**config.mk**
```make
export PLATFORM = asap7
export DESIGN_NAME = voice_allocator
export DESIGN_NICKNAME = d
export VERILOG_FILES = /design/src/rtl/voice_allocator.sv
export SDC_FILE = /design/constraint.sdc
export NUM_CORES = 1
export LEC_CHECK = 0
export ABC_AREA = 1
export BUFFER_PORTS_ARGS = -buffer_cell BUFx4_ASAP7_75t_R
export CELL_PAD_IN_SITES_DETAIL_PLACEMENT = 1
export CELL_PAD_IN_SITES_GLOBAL_PLACEMENT = 2
export CORE_MARGIN = 1
export CORE_UTILIZATION = 26
export CORNER = WC
export CTS_CLUSTER_DIAMETER = 8
export DETAILED_ROUTE_END_ITERATION = 7
export PLACE_DENSITY_LB_ADDON = 0.05
export SLEW_MARGIN = 20
export SYNTH_ARGS = -nofsm -noshare
export SYNTH_HDL_FRONTEND = slang
export SYNTH_SLANG_ARGS = --single-unit
```
**constraint.sdc**
```tcl
# times in ps, capacitances in fF
create_clock -name clk_i -period 760 [get_ports clk_i]
set_input_delay 114 -clock clk_i [delete_from_list [all_inputs] [get_ports clk_i]]
set_output_delay 114 -clock clk_i [all_outputs]
set_load 2 [all_outputs]
```
**src/rtl/voice_allocator.sv**
```systemverilog
// -----------------------------------------------------------------------------
// voice_allocator
//
// Purpose:
//   Turns a serial stream of note-on / note-off events into per-voice
//   oscillator assignments for an OSC_VOICES-voice polyphonic synth.
//   Each accepted event is handled by a sequential scan over the voices
//   (one voice per clock), followed by a single commit cycle in which the
//   voice table and the outputs are updated.
//
//   Note-on target priority: matching voice (retrigger) > lowest free voice >
//   oldest active voice (steal). Every voice carries an age rank;
//   rank 0 = youngest, rank OSC_VOICES-1 = oldest. The ranks always form a
//   permutation of 0..OSC_VOICES-1.
//
// Optional feature (compile-time macro VOICE_STEAL_EN):
//   defined   : with no match and no free voice, the oldest voice is stolen;
//               overflow_o stays 0.
//   undefined : such a note-on is dropped, overflow_o pulses for one cycle and
//               the voice table is left untouched.
//
// Handshake:
//   An event transfers on a rising clk_i edge where note_valid_i and
//   note_ready_o are both high; note_on_i and note_i are latched on that edge.
//   note_ready_o is high only while the FSM is IDLE. While ready is low the
//   upstream stage keeps valid and the payload stable; nothing is consumed.
//
// Ports:
//   clk_i           system clock
//   rst_i           synchronous, active-high reset
//   note_valid_i    event valid
//   note_ready_o    allocator can accept an event
//   note_on_i       1 = note-on, 0 = note-off
//   note_i          note number
//   voice_active_o  bit v = voice v sounding (feeds the downstream bitcount)
//   voice_note_o    note of voice v at bits [v*NOTE_W +: NOTE_W]
//   voice_trig_o    one-cycle pulse: voice v (re)started
//   overflow_o      one-cycle pulse: note-on dropped (steal disabled only)
// -----------------------------------------------------------------------------
module voice_allocator #(
  parameter  int OSC_VOICES = 7,
  parameter  int NOTE_W     = 7,
  localparam int RANK_W     = $clog2(OSC_VOICES)
) (
  input  logic                         clk_i,
  input  logic                         rst_i,
  input  logic                         note_valid_i,
  output logic                         note_ready_o,
  input  logic                         note_on_i,
  input  logic [NOTE_W-1:0]            note_i,
  output logic [OSC_VOICES-1:0]        voice_active_o,
  output logic [OSC_VOICES*NOTE_W-1:0] voice_note_o,
  output logic [OSC_VOICES-1:0]        voice_trig_o,
  output logic                         overflow_o
);

  typedef enum logic [1:0] {
    IDLE   = 2'd0,
    SCAN   = 2'd1,
    COMMIT = 2'd2
  } state_e;

  localparam logic [RANK_W-1:0] LAST = RANK_W'(OSC_VOICES - 1);

  state_e              state_q, state_d;
  logic [RANK_W-1:0]   idx_q, idx_d;

  // Latched event
  logic                lat_on_q, lat_on_d;
  logic [NOTE_W-1:0]   lat_note_q, lat_note_d;

  // Scan results
  logic                match_hit_q, match_hit_d;
  logic [RANK_W-1:0]   match_idx_q, match_idx_d;
  logic                free_hit_q, free_hit_d;
  logic [RANK_W-1:0]   free_idx_q, free_idx_d;
`ifdef VOICE_STEAL_EN
  logic                old_hit_q, old_hit_d;
  logic [RANK_W-1:0]   old_idx_q, old_idx_d;
`endif

  // Voice table
  logic [OSC_VOICES-1:0] active_q, active_d;
  logic [NOTE_W-1:0]     note_q [OSC_VOICES];
  logic [NOTE_W-1:0]     note_d [OSC_VOICES];
  logic [RANK_W-1:0]     rank_q [OSC_VOICES];
  logic [RANK_W-1:0]     rank_d [OSC_VOICES];

  // Pulse outputs
  logic [OSC_VOICES-1:0] trig_q, trig_d;
  logic                  ovf_q, ovf_d;

  // Commit-cycle target selection
  logic                  take_on;
  logic [RANK_W-1:0]     tgt;

  // ---------------------------------------------------------------------------
  // State register
  // ---------------------------------------------------------------------------
  always_ff @(posedge clk_i) begin
    if (rst_i) begin
      state_q     <= IDLE;
      idx_q       <= '0;
      lat_on_q    <= 1'b0;
      lat_note_q  <= '0;
      match_hit_q <= 1'b0;
      match_idx_q <= '0;
      free_hit_q  <= 1'b0;
      free_idx_q  <= '0;
`ifdef VOICE_STEAL_EN
      old_hit_q   <= 1'b0;
      old_idx_q   <= '0;
`endif
      active_q    <= '0;
      trig_q      <= '0;
      ovf_q       <= 1'b0;
      for (int v = 0; v < OSC_VOICES; v++) begin
        note_q[v] <= '0;
        rank_q[v] <= RANK_W'(v);
      end
    end else begin
      state_q     <= state_d;
      idx_q       <= idx_d;
      lat_on_q    <= lat_on_d;
      lat_note_q  <= lat_note_d;
      match_hit_q <= match_hit_d;
      match_idx_q <= match_idx_d;
      free_hit_q  <= free_hit_d;
      free_idx_q  <= free_idx_d;
`ifdef VOICE_STEAL_EN
      old_hit_q   <= old_hit_d;
      old_idx_q   <= old_idx_d;
`endif
      active_q    <= active_d;
      trig_q      <= trig_d;
      ovf_q       <= ovf_d;
      for (int v = 0; v < OSC_VOICES; v++) begin
        note_q[v] <= note_d[v];
        rank_q[v] <= rank_d[v];
      end
    end
  end

  // ---------------------------------------------------------------------------
  // Next-state logic
  // ---------------------------------------------------------------------------
  always_comb begin
    state_d     = state_q;
    idx_d       = idx_q;
    lat_on_d    = lat_on_q;
    lat_note_d  = lat_note_q;
    match_hit_d = match_hit_q;
    match_idx_d = match_idx_q;
    free_hit_d  = free_hit_q;
    free_idx_d  = free_idx_q;
`ifdef VOICE_STEAL_EN
    old_hit_d   = old_hit_q;
    old_idx_d   = old_idx_q;
`endif
    active_d    = active_q;
    for (int v = 0; v < OSC_VOICES; v++) begin
      note_d[v] = note_q[v];
      rank_d[v] = rank_q[v];
    end
    trig_d      = '0;
    ovf_d       = 1'b0;
    take_on     = 1'b0;
    tgt         = '0;

    unique case (state_q)
      IDLE: begin
        if (note_valid_i) begin
          state_d     = SCAN;
          idx_d       = '0;
          lat_on_d    = note_on_i;
          lat_note_d  = note_i;
          match_hit_d = 1'b0;
          free_hit_d  = 1'b0;
`ifdef VOICE_STEAL_EN
          old_hit_d   = 1'b0;
`endif
        end
      end

      SCAN: begin
        // Only the first hit of each kind is kept, so the lowest index wins.
        if (active_q[idx_q] && (note_q[idx_q] == lat_note_q) && !match_hit_q) begin
          match_hit_d = 1'b1;
          match_idx_d = idx_q;
        end
        if (!active_q[idx_q] && !free_hit_q) begin
          free_hit_d = 1'b1;
          free_idx_d = idx_q;
        end
`ifdef VOICE_STEAL_EN
        if (active_q[idx_q] && (rank_q[idx_q] == LAST)) begin
          old_hit_d = 1'b1;
          old_idx_d = idx_q;
        end
`endif
        if (idx_q == LAST) begin
          state_d = COMMIT;
        end else begin
          idx_d = idx_q + RANK_W'(1);
        end
      end

      COMMIT: begin
        state_d = IDLE;
        if (lat_on_q) begin
          if (match_hit_q) begin
            take_on = 1'b1;
            tgt     = match_idx_q;
          end else if (free_hit_q) begin
            take_on = 1'b1;
            tgt     = free_idx_q;
          end else begin
`ifdef VOICE_STEAL_EN
            // With no free voice every voice is active, so exactly one
            // carries the oldest rank; old_hit_q is a safety guard only.
            take_on = old_hit_q;
            tgt     = old_idx_q;
`else
            ovf_d   = 1'b1;
`endif
          end

          if (take_on) begin
            active_d[tgt] = 1'b1;
            note_d[tgt]   = lat_note_q;
            trig_d[tgt]   = 1'b1;
            // Move the target to the front of the age list: everything that
            // was younger than it ages by one, older voices keep their rank.
            for (int v = 0; v < OSC_VOICES; v++) begin
              if (RANK_W'(v) == tgt) begin
                rank_d[v] = '0;
              end else if (rank_q[v] < rank_q[tgt]) begin
                rank_d[v] = rank_q[v] + RANK_W'(1);
              end
            end
          end
        end else if (match_hit_q) begin
          // Note-off keeps the note value and the age ranks.
          active_d[match_idx_q] = 1'b0;
        end
      end

      default: begin
        state_d = IDLE;
      end
    endcase
  end

  // ---------------------------------------------------------------------------
  // Outputs
  // ---------------------------------------------------------------------------
  assign note_ready_o   = (state_q == IDLE);
  assign voice_active_o = active_q;
  assign voice_trig_o   = trig_q;
  assign overflow_o     = ovf_q;

  always_comb begin
    voice_note_o = '0;
    for (int v = 0; v < OSC_VOICES; v++) begin
      voice_note_o[v*NOTE_W +: NOTE_W] = note_q[v];
    end
  end

endmodule

```
-- Word-level counts from Yosys, hierarchy flattened
Memory sizes are Yosys's and may differ from the RTL's. A register that Yosys moved wholly into a read port is not among the register bits.
Cells that the tools add are included.
- order comparisons: 7
- equal/unequal tests: 10
- multiplexer cells: 47
- reductions and logical operators: 22
- bitwise logic cells: 14
- add/sub/neg operators: 1
- operator list (operator ; number):
    49-bit 2-to-1 mux ; 3
    7-bit 2-to-1 mux ; 11
    49-bit bitwise mux ; 1
    3-bit 2-to-1 mux ; 8
    7-bit demux with 3-bit select ; 1
    1-bit 2-to-1 mux ; 14
    3-bit by 4-bit < comparator with 1-bit output, second input constant ; 3
    3-bit AND reduction ; 4
    2-bit != test, second input constant ; 5
    2-bit AND reduction ; 4
    4-bit OR reduction ; 2
    7-bit bitwise AND ; 1
    7-bit equality test ; 1
    7-bit inverter ; 1
    1-bit bitwise OR ; 7
    7-bit bitwise OR ; 1
    1-bit demux with 3-bit select ; 2
    3-bit by 1-bit greater-or-equal comparator with 1-bit output, second input constant ; 2
    1-bit logical AND ; 6
    3-bit case mux with 2 select lines ; 1
    4-bit greater-or-equal comparator, second input constant ; 1
    4-bit by 1-bit < comparator with 1-bit output, second input constant ; 1
    2-bit 2-to-1 mux ; 2
    3-bit inverter with 4-bit output ; 1
    other kinds (12) ; 18
- RAM bits: 49
- flip-flop bits (word level): 36
- word-level logic and storage cells: 113
- memories kept: 1
- input port bits: 11
- output and inout bits: 65
- memory list (name ; depth ; bits a word ; rd ports ; clocked after memory_dff ; write ports ; line ; source):
    note_q ; 7 ; 7 ; 8 ; 1 ; 7 ; 84 ; logic [NOTE_W-1:0] note_q [OSC_VOICES];

-- Depth between registers and ports, before layout
Gate-level depths: netlist (run 1).
- word-level depth: 14
- depth in mapped cells: 13

-- Worst setup path before layout (run 1)
Ideal clock, no wire load.
- path kind: register to register
- from: register match_hit_q
- to: memory note_q[5][0]
- stages on the path, launching flop included: 12
- library setup time: 27.3 ps
- arrival time: 421.8 ps
- required time: 732.7 ps
- buffers on the path: 3
- path slack: 310.9 ps
- path through: DFFHQNx1 -> BUFx12f -> NAND2x2 -> INVx3 -> NOR2x2 -> NOR2x1 -> NAND2x1 -> NOR2x2 -> BUFx6f -> NAND2x1 -> OA211x2 -> BUFx3
- RTL lines (item ; line ; source):
    start, declared ; 73 ; logic match_hit_q, match_hit_d;
    start signal, assigned ; 126 ; match_hit_q <= match_hit_d;
    end, declared ; 84 ;

==> flow_summary.toml, run 1 <==
[route]
vias = 5767
remaining_drc_errors = 0
wl_m2_um = 992
ant_nets = 0
wl_m3_um = 1170
wire_per_inst_um = 2.61
drt_iter0_markers = 77
drtPass1Iterations = 2
postRouteWirelength_um = 2310
m4_length_um = 80
vias_per_cell = 6.52

[setup_path]
path_cells = "BUFx3, NOR2x1, INVx1, AOI21x1, NAND2x1, AOI21x1, NOR2x1, NAND2x1, NOR2x1, NAND3x1, AOI21x1"
worstPathArrival_ps = 673
cpLargestDelayFamily = "simple AND/OR/NAND/NOR gates"
slowest_stage = "DFFHQNx3"
crit_path_max_incr_delay_ps = 148
worstSetupStartpointType = "flop"
worst-path-buf-inv = 2
crit_required_ps = 837
end_kind = "flop"
crit_type = "flop to flop"
cp_max_fo = 29

[synth]
async_flop_share_pct = 0
syn-num-nets = 747
synthTopCellsByArea = "DFFHQNx1 30%, NAND2x1 9.3%, AOI21x1 9.1%"
syn_inst = 736
synth_seq_cells = 88
synth_area_um2 = 85.9
yosysTopAreaCellShare_pct = 29.9
synth_commonest_cells = "108 x INVx1, 91 x NAND2x1, 88 x DFFHQNx1"
synth_warnings = 2
synth.distinct_cells = 30
synth_top_flop_cell = "DFFHQNx1"
yosysTopAreaCell = "DFFHQNx1"
synth.yosys.seq_area_share_pct = 29.9
synth.most_common_cell = "INVx1"
syn_area_per_cell_um2 = 0.117

[layout]
finish.instance_area_um2 = 92.2
syn2layout_area_growth_pct = 7.26
final_util_pct = 28.1
drive_gt1_share_pct = 27.7
nets = 756
num_antenna_cells = 0

[sta]
slew_violations = 0
fin_crit_ps = 596
setup_viol = 0
worst_pin_slew_ps = 229
rsz0062_at_grt = "no"
fin_skew_ps = 6.97
relSlewSlack_pct = 28.3
clock.fmax_mhz = 1680
final.setup.tns_ps = 0
hold_viol_final = 0
post-route-period-util_pct = 78.4

[clock_tree]
tritoncts = "done"
clk_pin_slew_worst_paths_ps = 41
max-clock-path-buffers = 2
cts_root_buf = "BUFx4"
cts_sinks = 88
cts_resized = 0
clk_latency_ps = 101
holdBufCountCts = 0
postCtsSetupRepairBufs = 0
ctsHtreeMaxLevel = 3
cts_buffers = 9

[global_routing]
grt_overflow = 0
grt_use_total_pct = 7.04
globalRoute.busiestLayer = "M2"
grt_pass1_wl_um = 3400
use_m4_pct = 1.63
grt_max_degree = 46
grt_pass1_vias = 5628
grt_use_m3_pct = 14.8
grt_util_m2_pct = 15.4

[floorplan]
io_pins = 76
die_h_um = 20.2
fp-row-count = 67
die_area_um2 = 407
fp.dieW_um = 20.2
start_util_pct = 26.2
fp.coreArea_um2 = 328

[power]
irDropWorstVdd_uv = 660
p_per_area_mw_per_mm2 = 2320
p_leak_uw = 1.36

[place]
place.gp.congestion = 0.525
placed_area_um2 = 90.1
dp.final_hpwl_um = 1780
port_buffers = 75

[run]
maxCapViolations = 0

[worst_hold_path]
min_path_type = "primary input to flop"

[outcome]
outcome = "finished, final reports clean"
## logic make-up after synthesis
kind of cell | Yosys count | synth area share [%]
DFF | 88 | 29.9
AOI/OAI and AO/OA | 211 | 29.1
xor gates and xnor gates | 1 | 0.187
and+or+nand+nor | 231 | 25.1
buffers and inverters | 205 | 15.7
## cells in the final DEF, fill, tap and decap left out, types with 6 or more instances in the layout
master	Yosys	layout
AOI211x1	13	13
DFFHQNx1	88	86
INVx1	108	107
AO21x1	7	7
NAND2x2	7	7
NOR2x1	82	82
BUFx2	46	7
BUFx4f	4	6
NAND2x1	91	91
OA211x2	42	42
BUFx4	0	84
AND3x1	9	9
OAI21x1	58	58
AOI21x1	67	67
OA21x2	21	21
NAND3x1	8	8
INVx3	4	6
AND2x2	19	19
## layer usage
metal / part of all wire (%) / vias up
M1: - / 2330
M2: 43 / 3217
M3: 50 / 161
M4: 3.5 / 59
M5: 3.1 / 0
M6: 0 / 0
M7: 0 / -
## power by group
part | switching [uW] | total (uW) | leakage [uW] | internal [uW]
Sequential | 3.71 | 114 | 0.226 | 110
Combinational | 22.0 | 34.6 | 1.11 | 11.5
Clock | 38.6 | 65.3 | 0.0259 | 26.7
Total | 64.3 | 214 | 1.36 | 148
## flip-flops by register name (all words and copies together) (netlist names), named ones only
signal,cells
note_q,49
lat_note_q,7
voice_active_o,7
voice_trig_o,7
free_idx_q,3
idx_q,3
match_idx_q,3
state_q,2
free_hit_q,1
lat_on_q,1
match_hit_q,1
overflow_o,1
## worst paths after layout
check / start / endpoint / slack, ps / cells after the start
max: flop / match_idx_q[0]$_SDFFE_PP0P_ / 164 / 11
min: note_i[0] / lat_note_q[0]$_SDFFE_PP0P_ / 57 / 2
max reg2reg: flop / match_idx_q[0]$_SDFFE_PP0P_ / 164 / 11
min reg2reg: voice_active_o[1]$_SDFFE_PP0P_ / voice_active_o[1]$_SDFFE_PP0P_ / 88 / 1
## worst register-to-register path: stages, from the launching register on
cell and delay, ps:
DFFHQNx3 148, BUFx3 116, NOR2x1 64, INVx1 29, AOI21x1 21, NAND2x1 38
AOI21x1 23, NOR2x1 24, NAND2x1 18, NOR2x1 44, NAND3x1 28, AOI21x1 21
## through the flow
| step | std cells | total power [uW] | setup WS, ps | hold slack (ps) |
|---|---|---|---|---|
| floorplan | 736 | 149 | 311 | 83.4 |
| CTS | 880 | 216 | 158 | 49.6 |
| global placement | 862 | 153 | 181 | 88.2 |
| detailed placement | 864 | 154 | 167 | 86.8 |
| finish | 884 | 214 | 164 | 56.9 |
| global route | 884 | 221 | 130 | 45.7 |
## cell type report
type / count / area (um2)
fill: 1766 / 236
multi-input combinational: 443 / 46.7
tap: 134 / 3.91
inverter: 115 / 5.23
clock buffer: 14 / 1.46
sequential: 88 / 25.7
timing repair buffer: 88 / 8.97
clock inverter: 2 / 0.146
Note: power is estimated with default switching activity, not from simulation.
==> inputs of run 2 (changes only) <==
- ABC_AREA: 1 -> 0
- clock period: 760 -> 580 ps (I/O delays scaled with it)
==> flow_summary.toml, run 2 <==
[route]
vias_per_cell = 6.90
wire_per_inst_um = 2.66
postRouteWirelength_um = 1870
wl_m2_um = 788
remaining_drc_errors = 0
wl_m3_um = 962
m4_length_um = 65
ant_nets = 0
vias = 4839
drtPass1Iterations = 4
drt_iter0_markers = 151

[global_routing]
grt_use_m3_pct = 15.1
use_m4_pct = 1.31
grt_overflow = 0
grt_use_total_pct = 6.97
globalRoute.busiestLayer = "M2"
grt_util_m2_pct = 15.3
grt_pass1_vias = 4709
grt_max_degree = 39
grt_pass1_wl_um = 2770

[clock_tree]
clk_pin_slew_worst_paths_ps = 46
ctsHtreeMaxLevel = 3
holdBufCountCts = 0
max-clock-path-buffers = 2
cts_buffers = 9
tritoncts = "done"
cts_root_buf = "BUFx4"
postCtsSetupRepairBufs = 0
cts_resized = 0
clk_latency_ps = 98
cts_sinks = 88

[layout]
final_common_cell = "INVx1"
nets = 589
syn2layout_area_growth_pct = 11.1
finalNonFillerCells = 701
most-common-layout-cells = "88 x INVx1, 87 x DFFHQNx1, 84 x BUFx4"
regMostFlops = "note_q"
num_antenna_cells = 0
largest_register_ffs = 49
drive_gt1_share_pct = 39.5

[floorplan]
die_area_um2 = 328
io_pins = 76
start_util_pct = 26.4
fp-row-count = 59
fp.dieW_um = 18.1
die_h_um = 18.1
fp.coreArea_um2 = 255

[power]
p_leak_uw = 1.16
p_per_area_mw_per_mm2 = 3820
irDropWorstVdd_uv = 940

[synth]
syn-num-nets = 581
syn_area_per_cell_um2 = 0.118
synth_area_um2 = 67.5
synthTopCellsByArea = "DFFHQNx1 38%, OA211x2 12%, BUFx2 8.6%"
synth-simple-area-share_pct = 17.2
async_flop_share_pct = 0
yosysTopAreaCell = "DFFHQNx1"
synth_compound_area_share_pct = 27.8
synth.most_common_cell = "INVx1"
synth_comb_area_leader = "compound AO/OA/AOI/OAI gates"
synth_commonest_cells = "89 x INVx1, 88 x DFFHQNx1, 80 x BUFx2"
synth_seq_cells = 88
synth.yosys.seq_area_share_pct = 38.0
synth_xor_area_share_pct = 0.497
syn_inst = 570
yosysTopAreaCellShare_pct = 38.0
synth_top_flop_cell = "DFFHQNx1"
synth.distinct_cells = 31
synth_fa_ha_area_share_pct = 0
synth_warnings = 2

[sta]
slew_violations = 0
hold_viol_final = 0
setup_viol = 0
clock.fmax_mhz = 1950
final.setup.tns_ps = 0
fin_skew_ps = 7.68
worst_pin_slew_ps = 234
post-route-period-util_pct = 88.5
rsz0062_at_grt = "no"
relSlewSlack_pct = 27.0
fin_crit_ps = 513

[run]
maxCapViolations = 0

[setup_path]
cp_max_fo = 16
crit_path_max_incr_delay_ps = 128
crit_required_ps = 652
end_kind = "flop"
path_cells = "BUFx2, AND2x2, AO21x1, AO22x1, OA21x2, OA222x2, AND4x1, AOI211x1"
worstSetupStartpointType = "flop"
slowest_stage = "DFFHQNx2"
worstPathArrival_ps = 586
crit_type = "flop to flop"

[place]
port_buffers = 75
dp.final_hpwl_um = 1400
dp.cells = 685
place.gp.congestion = 0.524

[outcome]
outcome = "finished, final reports clean"

[worst_hold_path]
min_path_type = "primary input to flop"
==> run 2: power by group <==
| group | total, uW | internal (uW) | switching (uW) |
|---|---|---|---|
| clock | 113 | 61.6 | 51.3 |
| sequential | 147 | 143 | 3.24 |
| combinational | 27.1 | 11.3 | 14.9 |
| total | 287 | 216 | 69.5 |
==> run 2: path summary, 6_finish.rpt <==
path | slack [ps] | to | depth (start not counted) | startpoint
worst max-delay path | 67 | match_idx_q[2]$_SDFFE_PP0P_ | 8 | flop
worst min-delay path | 30 | voice_active_o[2]$_SDFFE_PP0P_ | 2 | rst_i
worst max register to register | 67 | match_idx_q[2]$_SDFFE_PP0P_ | 8 | flop
worst min register to register | 97 | voice_active_o[1]$_SDFFE_PP0P_ | 1 | voice_active_o[1]$_SDFFE_PP0P_
==> run 2: area by class of cell <==
type                    count  area (um2)
inverters                  92        4.08
fillers                  1403         180
clock inverters             1       0.102
repair buffers             89        8.68
flip-flops and latches     88        25.7
multi-input cells         298        30.7
well taps                 118        3.44
clock buffers              15        2.30
==> run 2: routing by layer <==
layer	part of all wire (%)	up-vias
M6	0	0
M2	42	2731
M4	3.5	60
M3	52	182
M7	0	-
M5	2.6	0
M1	-	1866
==> run 2: critical path, delay by kind of cell (launching register included) <==
family	cells	cell delay [ps]
buffers and inverters	1	73
and+or+nand+nor	2	83
AOI/OAI and AO/OA	5	205
DFF	1	128
==> run 2: logic make-up (layout without fill, tap and decap cells) <==
kind of cell / Yosys count / count (layout)
flops: 88 / 88
buf+inv: 184 / 197
simple gates: 125 / 125
xor+xnor: 2 / 2
compound gates: 171 / 171
==> run 2: through the flow <==
| step | cell area, um2 | hold slack, ps | power [uW] | worst slack, ps | utilization, % |
|---|---|---|---|---|---|
| 2_1_floorplan | 67.5 | 91.4 | 176 | 122 | - |
| 3_3_place_gp | 72.6 | 98.8 | 180 | 81.5 | 28.4 |
| 3_5_place_dp | 72.6 | 96.9 | 181 | 70.2 | 28.4 |
| 4_1_cts | 75.0 | 28.5 | 290 | 63.0 | 29.4 |
| 5_1_grt | 75.0 | 25.4 | 295 | 45.4 | 29.4 |
| 6_report | 75.0 | 30.5 | 287 | 66.7 | 29.4 |
==> inputs of run 3 (changes only) <==
- CAP_MARGIN: unset -> 25
- CTS_BUF_LIST: unset -> BUFx4_ASAP7_75t_R BUFx8_ASAP7_75t_R
==> flow_summary.toml, run 3 (same netlist as run 2, synthesis figures left out) <==
[outcome]
outcome = "finished, final reports clean"

[sta]
post-route-period-util_pct = 88.6
hold_viol_final = 0
worst_pin_slew_ps = 232
rsz0062_at_grt = "no"
setup_viol = 0
whs_ps = 30.2
fin_skew_ps = 7.91
clock.fmax_mhz = 1950
final.setup.tns_ps = 0
relSlewSlack_pct = 27.7
fin_crit_ps = 514
setup_ws_ps = 66.1
slew_violations = 0

[place]
preCtsSetupSlack_ps = 70.2
dp.final_hpwl_um = 1400
port_buffers = 75
placed_area_um2 = 72.6
place.gp.congestion = 0.524

[run]
maxCapViolations = 0

[route]
wire_per_inst_um = 2.66
vias = 4801
postRouteWirelength_um = 1860
drtPass1Iterations = 3
ant_nets = 0
remaining_drc_errors = 0
vias_per_cell = 6.85
drt_iter0_markers = 137

[global_routing]
grt_use_total_pct = 6.96
grt_max_degree = 39
grt_use_m3_pct = 15.0
grt_util_m2_pct = 15.4
globalRoute.busiestLayer = "M2"
grt_overflow = 0
use_m4_pct = 1.60
grt_pass1_vias = 4708
grt_pass1_wl_um = 2760

[layout]
drive_gt1_share_pct = 39.5
nets = 589
syn2layout_area_growth_pct = 10.1
regMostFlops = "note_q"
most-common-layout-cells = "88 x INVx1, 87 x DFFHQNx1, 85 x BUFx4"
final_common_cell = "INVx1"
num_antenna_cells = 0
largest_register_ffs = 49
finish.instance_area_um2 = 74.3

[clock_tree]
postCtsSetupRepairBufs = 0
cts_root_buf = "BUFx4"
holdBufCountCts = 0
cts_sinks = 88
max-clock-path-buffers = 2
ctsHtreeMaxLevel = 3
cts_resized = 0
clk_latency_ps = 98
clk_pin_slew_worst_paths_ps = 46
cts_buffers = 9
tritoncts = "done"

[setup_path]
worstPathArrival_ps = 586
crit_type = "flop to flop"
worstSetupStartpointType = "flop"
end_kind = "flop"
cp_max_fo = 16
crit_required_ps = 652

[power]
p_per_area_mw_per_mm2 = 3510
total_power_uw = 261
p_leak_uw = 1.14
irDropWorstVdd_uv = 998

[floorplan]
fp.dieW_um = 18.1
fp.coreArea_um2 = 255
io_pins = 76
die_area_um2 = 328
die_h_um = 18.1
start_util_pct = 26.4
fp-row-count = 59

[worst_hold_path]
min_from = "rst_i"
min_path_type = "primary input to flop"
## run 3: where the power goes
| part | switching (uW) | internal (uW) |
|---|---|---|
| Clock | 50.8 | 36.0 |
| Sequential | 3.23 | 143 |
| Combinational | 14.8 | 11.3 |
## run 3: final cells by class
type / count / area (um2)
Tap cell: 118 / 3.44
Timing Repair Buffer: 89 / 8.68
Clock buffer: 12 / 1.37
Clock inverter: 4 / 0.335
Multi-Input combinational cell: 298 / 30.7
Fill cell: 1409 / 181
Inverter: 92 / 4.08
Sequential cell: 88 / 25.7
## run 3: routing by layer
| metal | wire length (um) | up-vias | share of wire, % |
|---|---|---|---|
| M2 | 791 | 2710 | 42 |
| M3 | 962 | 170 | 52 |
| M1 | - | 1866 | - |
| M5 | 41 | 0 | 2.2 |
| M4 | 66 | 55 | 3.5 |
| M6 | 0 | 0 | 0 |
| M7 | 0 | - | 0 |
## run 3: through the flow
| step | utilization [%] | std cells |
|---|---|---|
| final | 29.1 | 701 |
| after global routing | 29.1 | 701 |
| after CTS | 29.1 | 701 |
| after detailed placement | 28.4 | 685 |
| after global placement | 28.4 | 685 |
| after floorplan | - | 570 |
## run 3: path summary, 6_finish.rpt
path	endpoint	slack, ps	cells after the start
worst min-delay path	voice_active_o[2]$_SDFFE_PP0P_	30	2
worst max register to register	match_idx_q[2]$_SDFFE_PP0P_	66	8
worst max-delay path	match_idx_q[2]$_SDFFE_PP0P_	66	8
worst min register to register	voice_active_o[1]$_SDFFE_PP0P_	97	1
## run 3: worst max-delay path: stages (launching register included)
cell and delay [ps]:
DFFHQNx2 128, BUFx2 73, AND2x2 45, AO21x1 32
AO22x1 47, OA21x2 40, OA222x2 63, AND4x1 39
AOI211x1 22
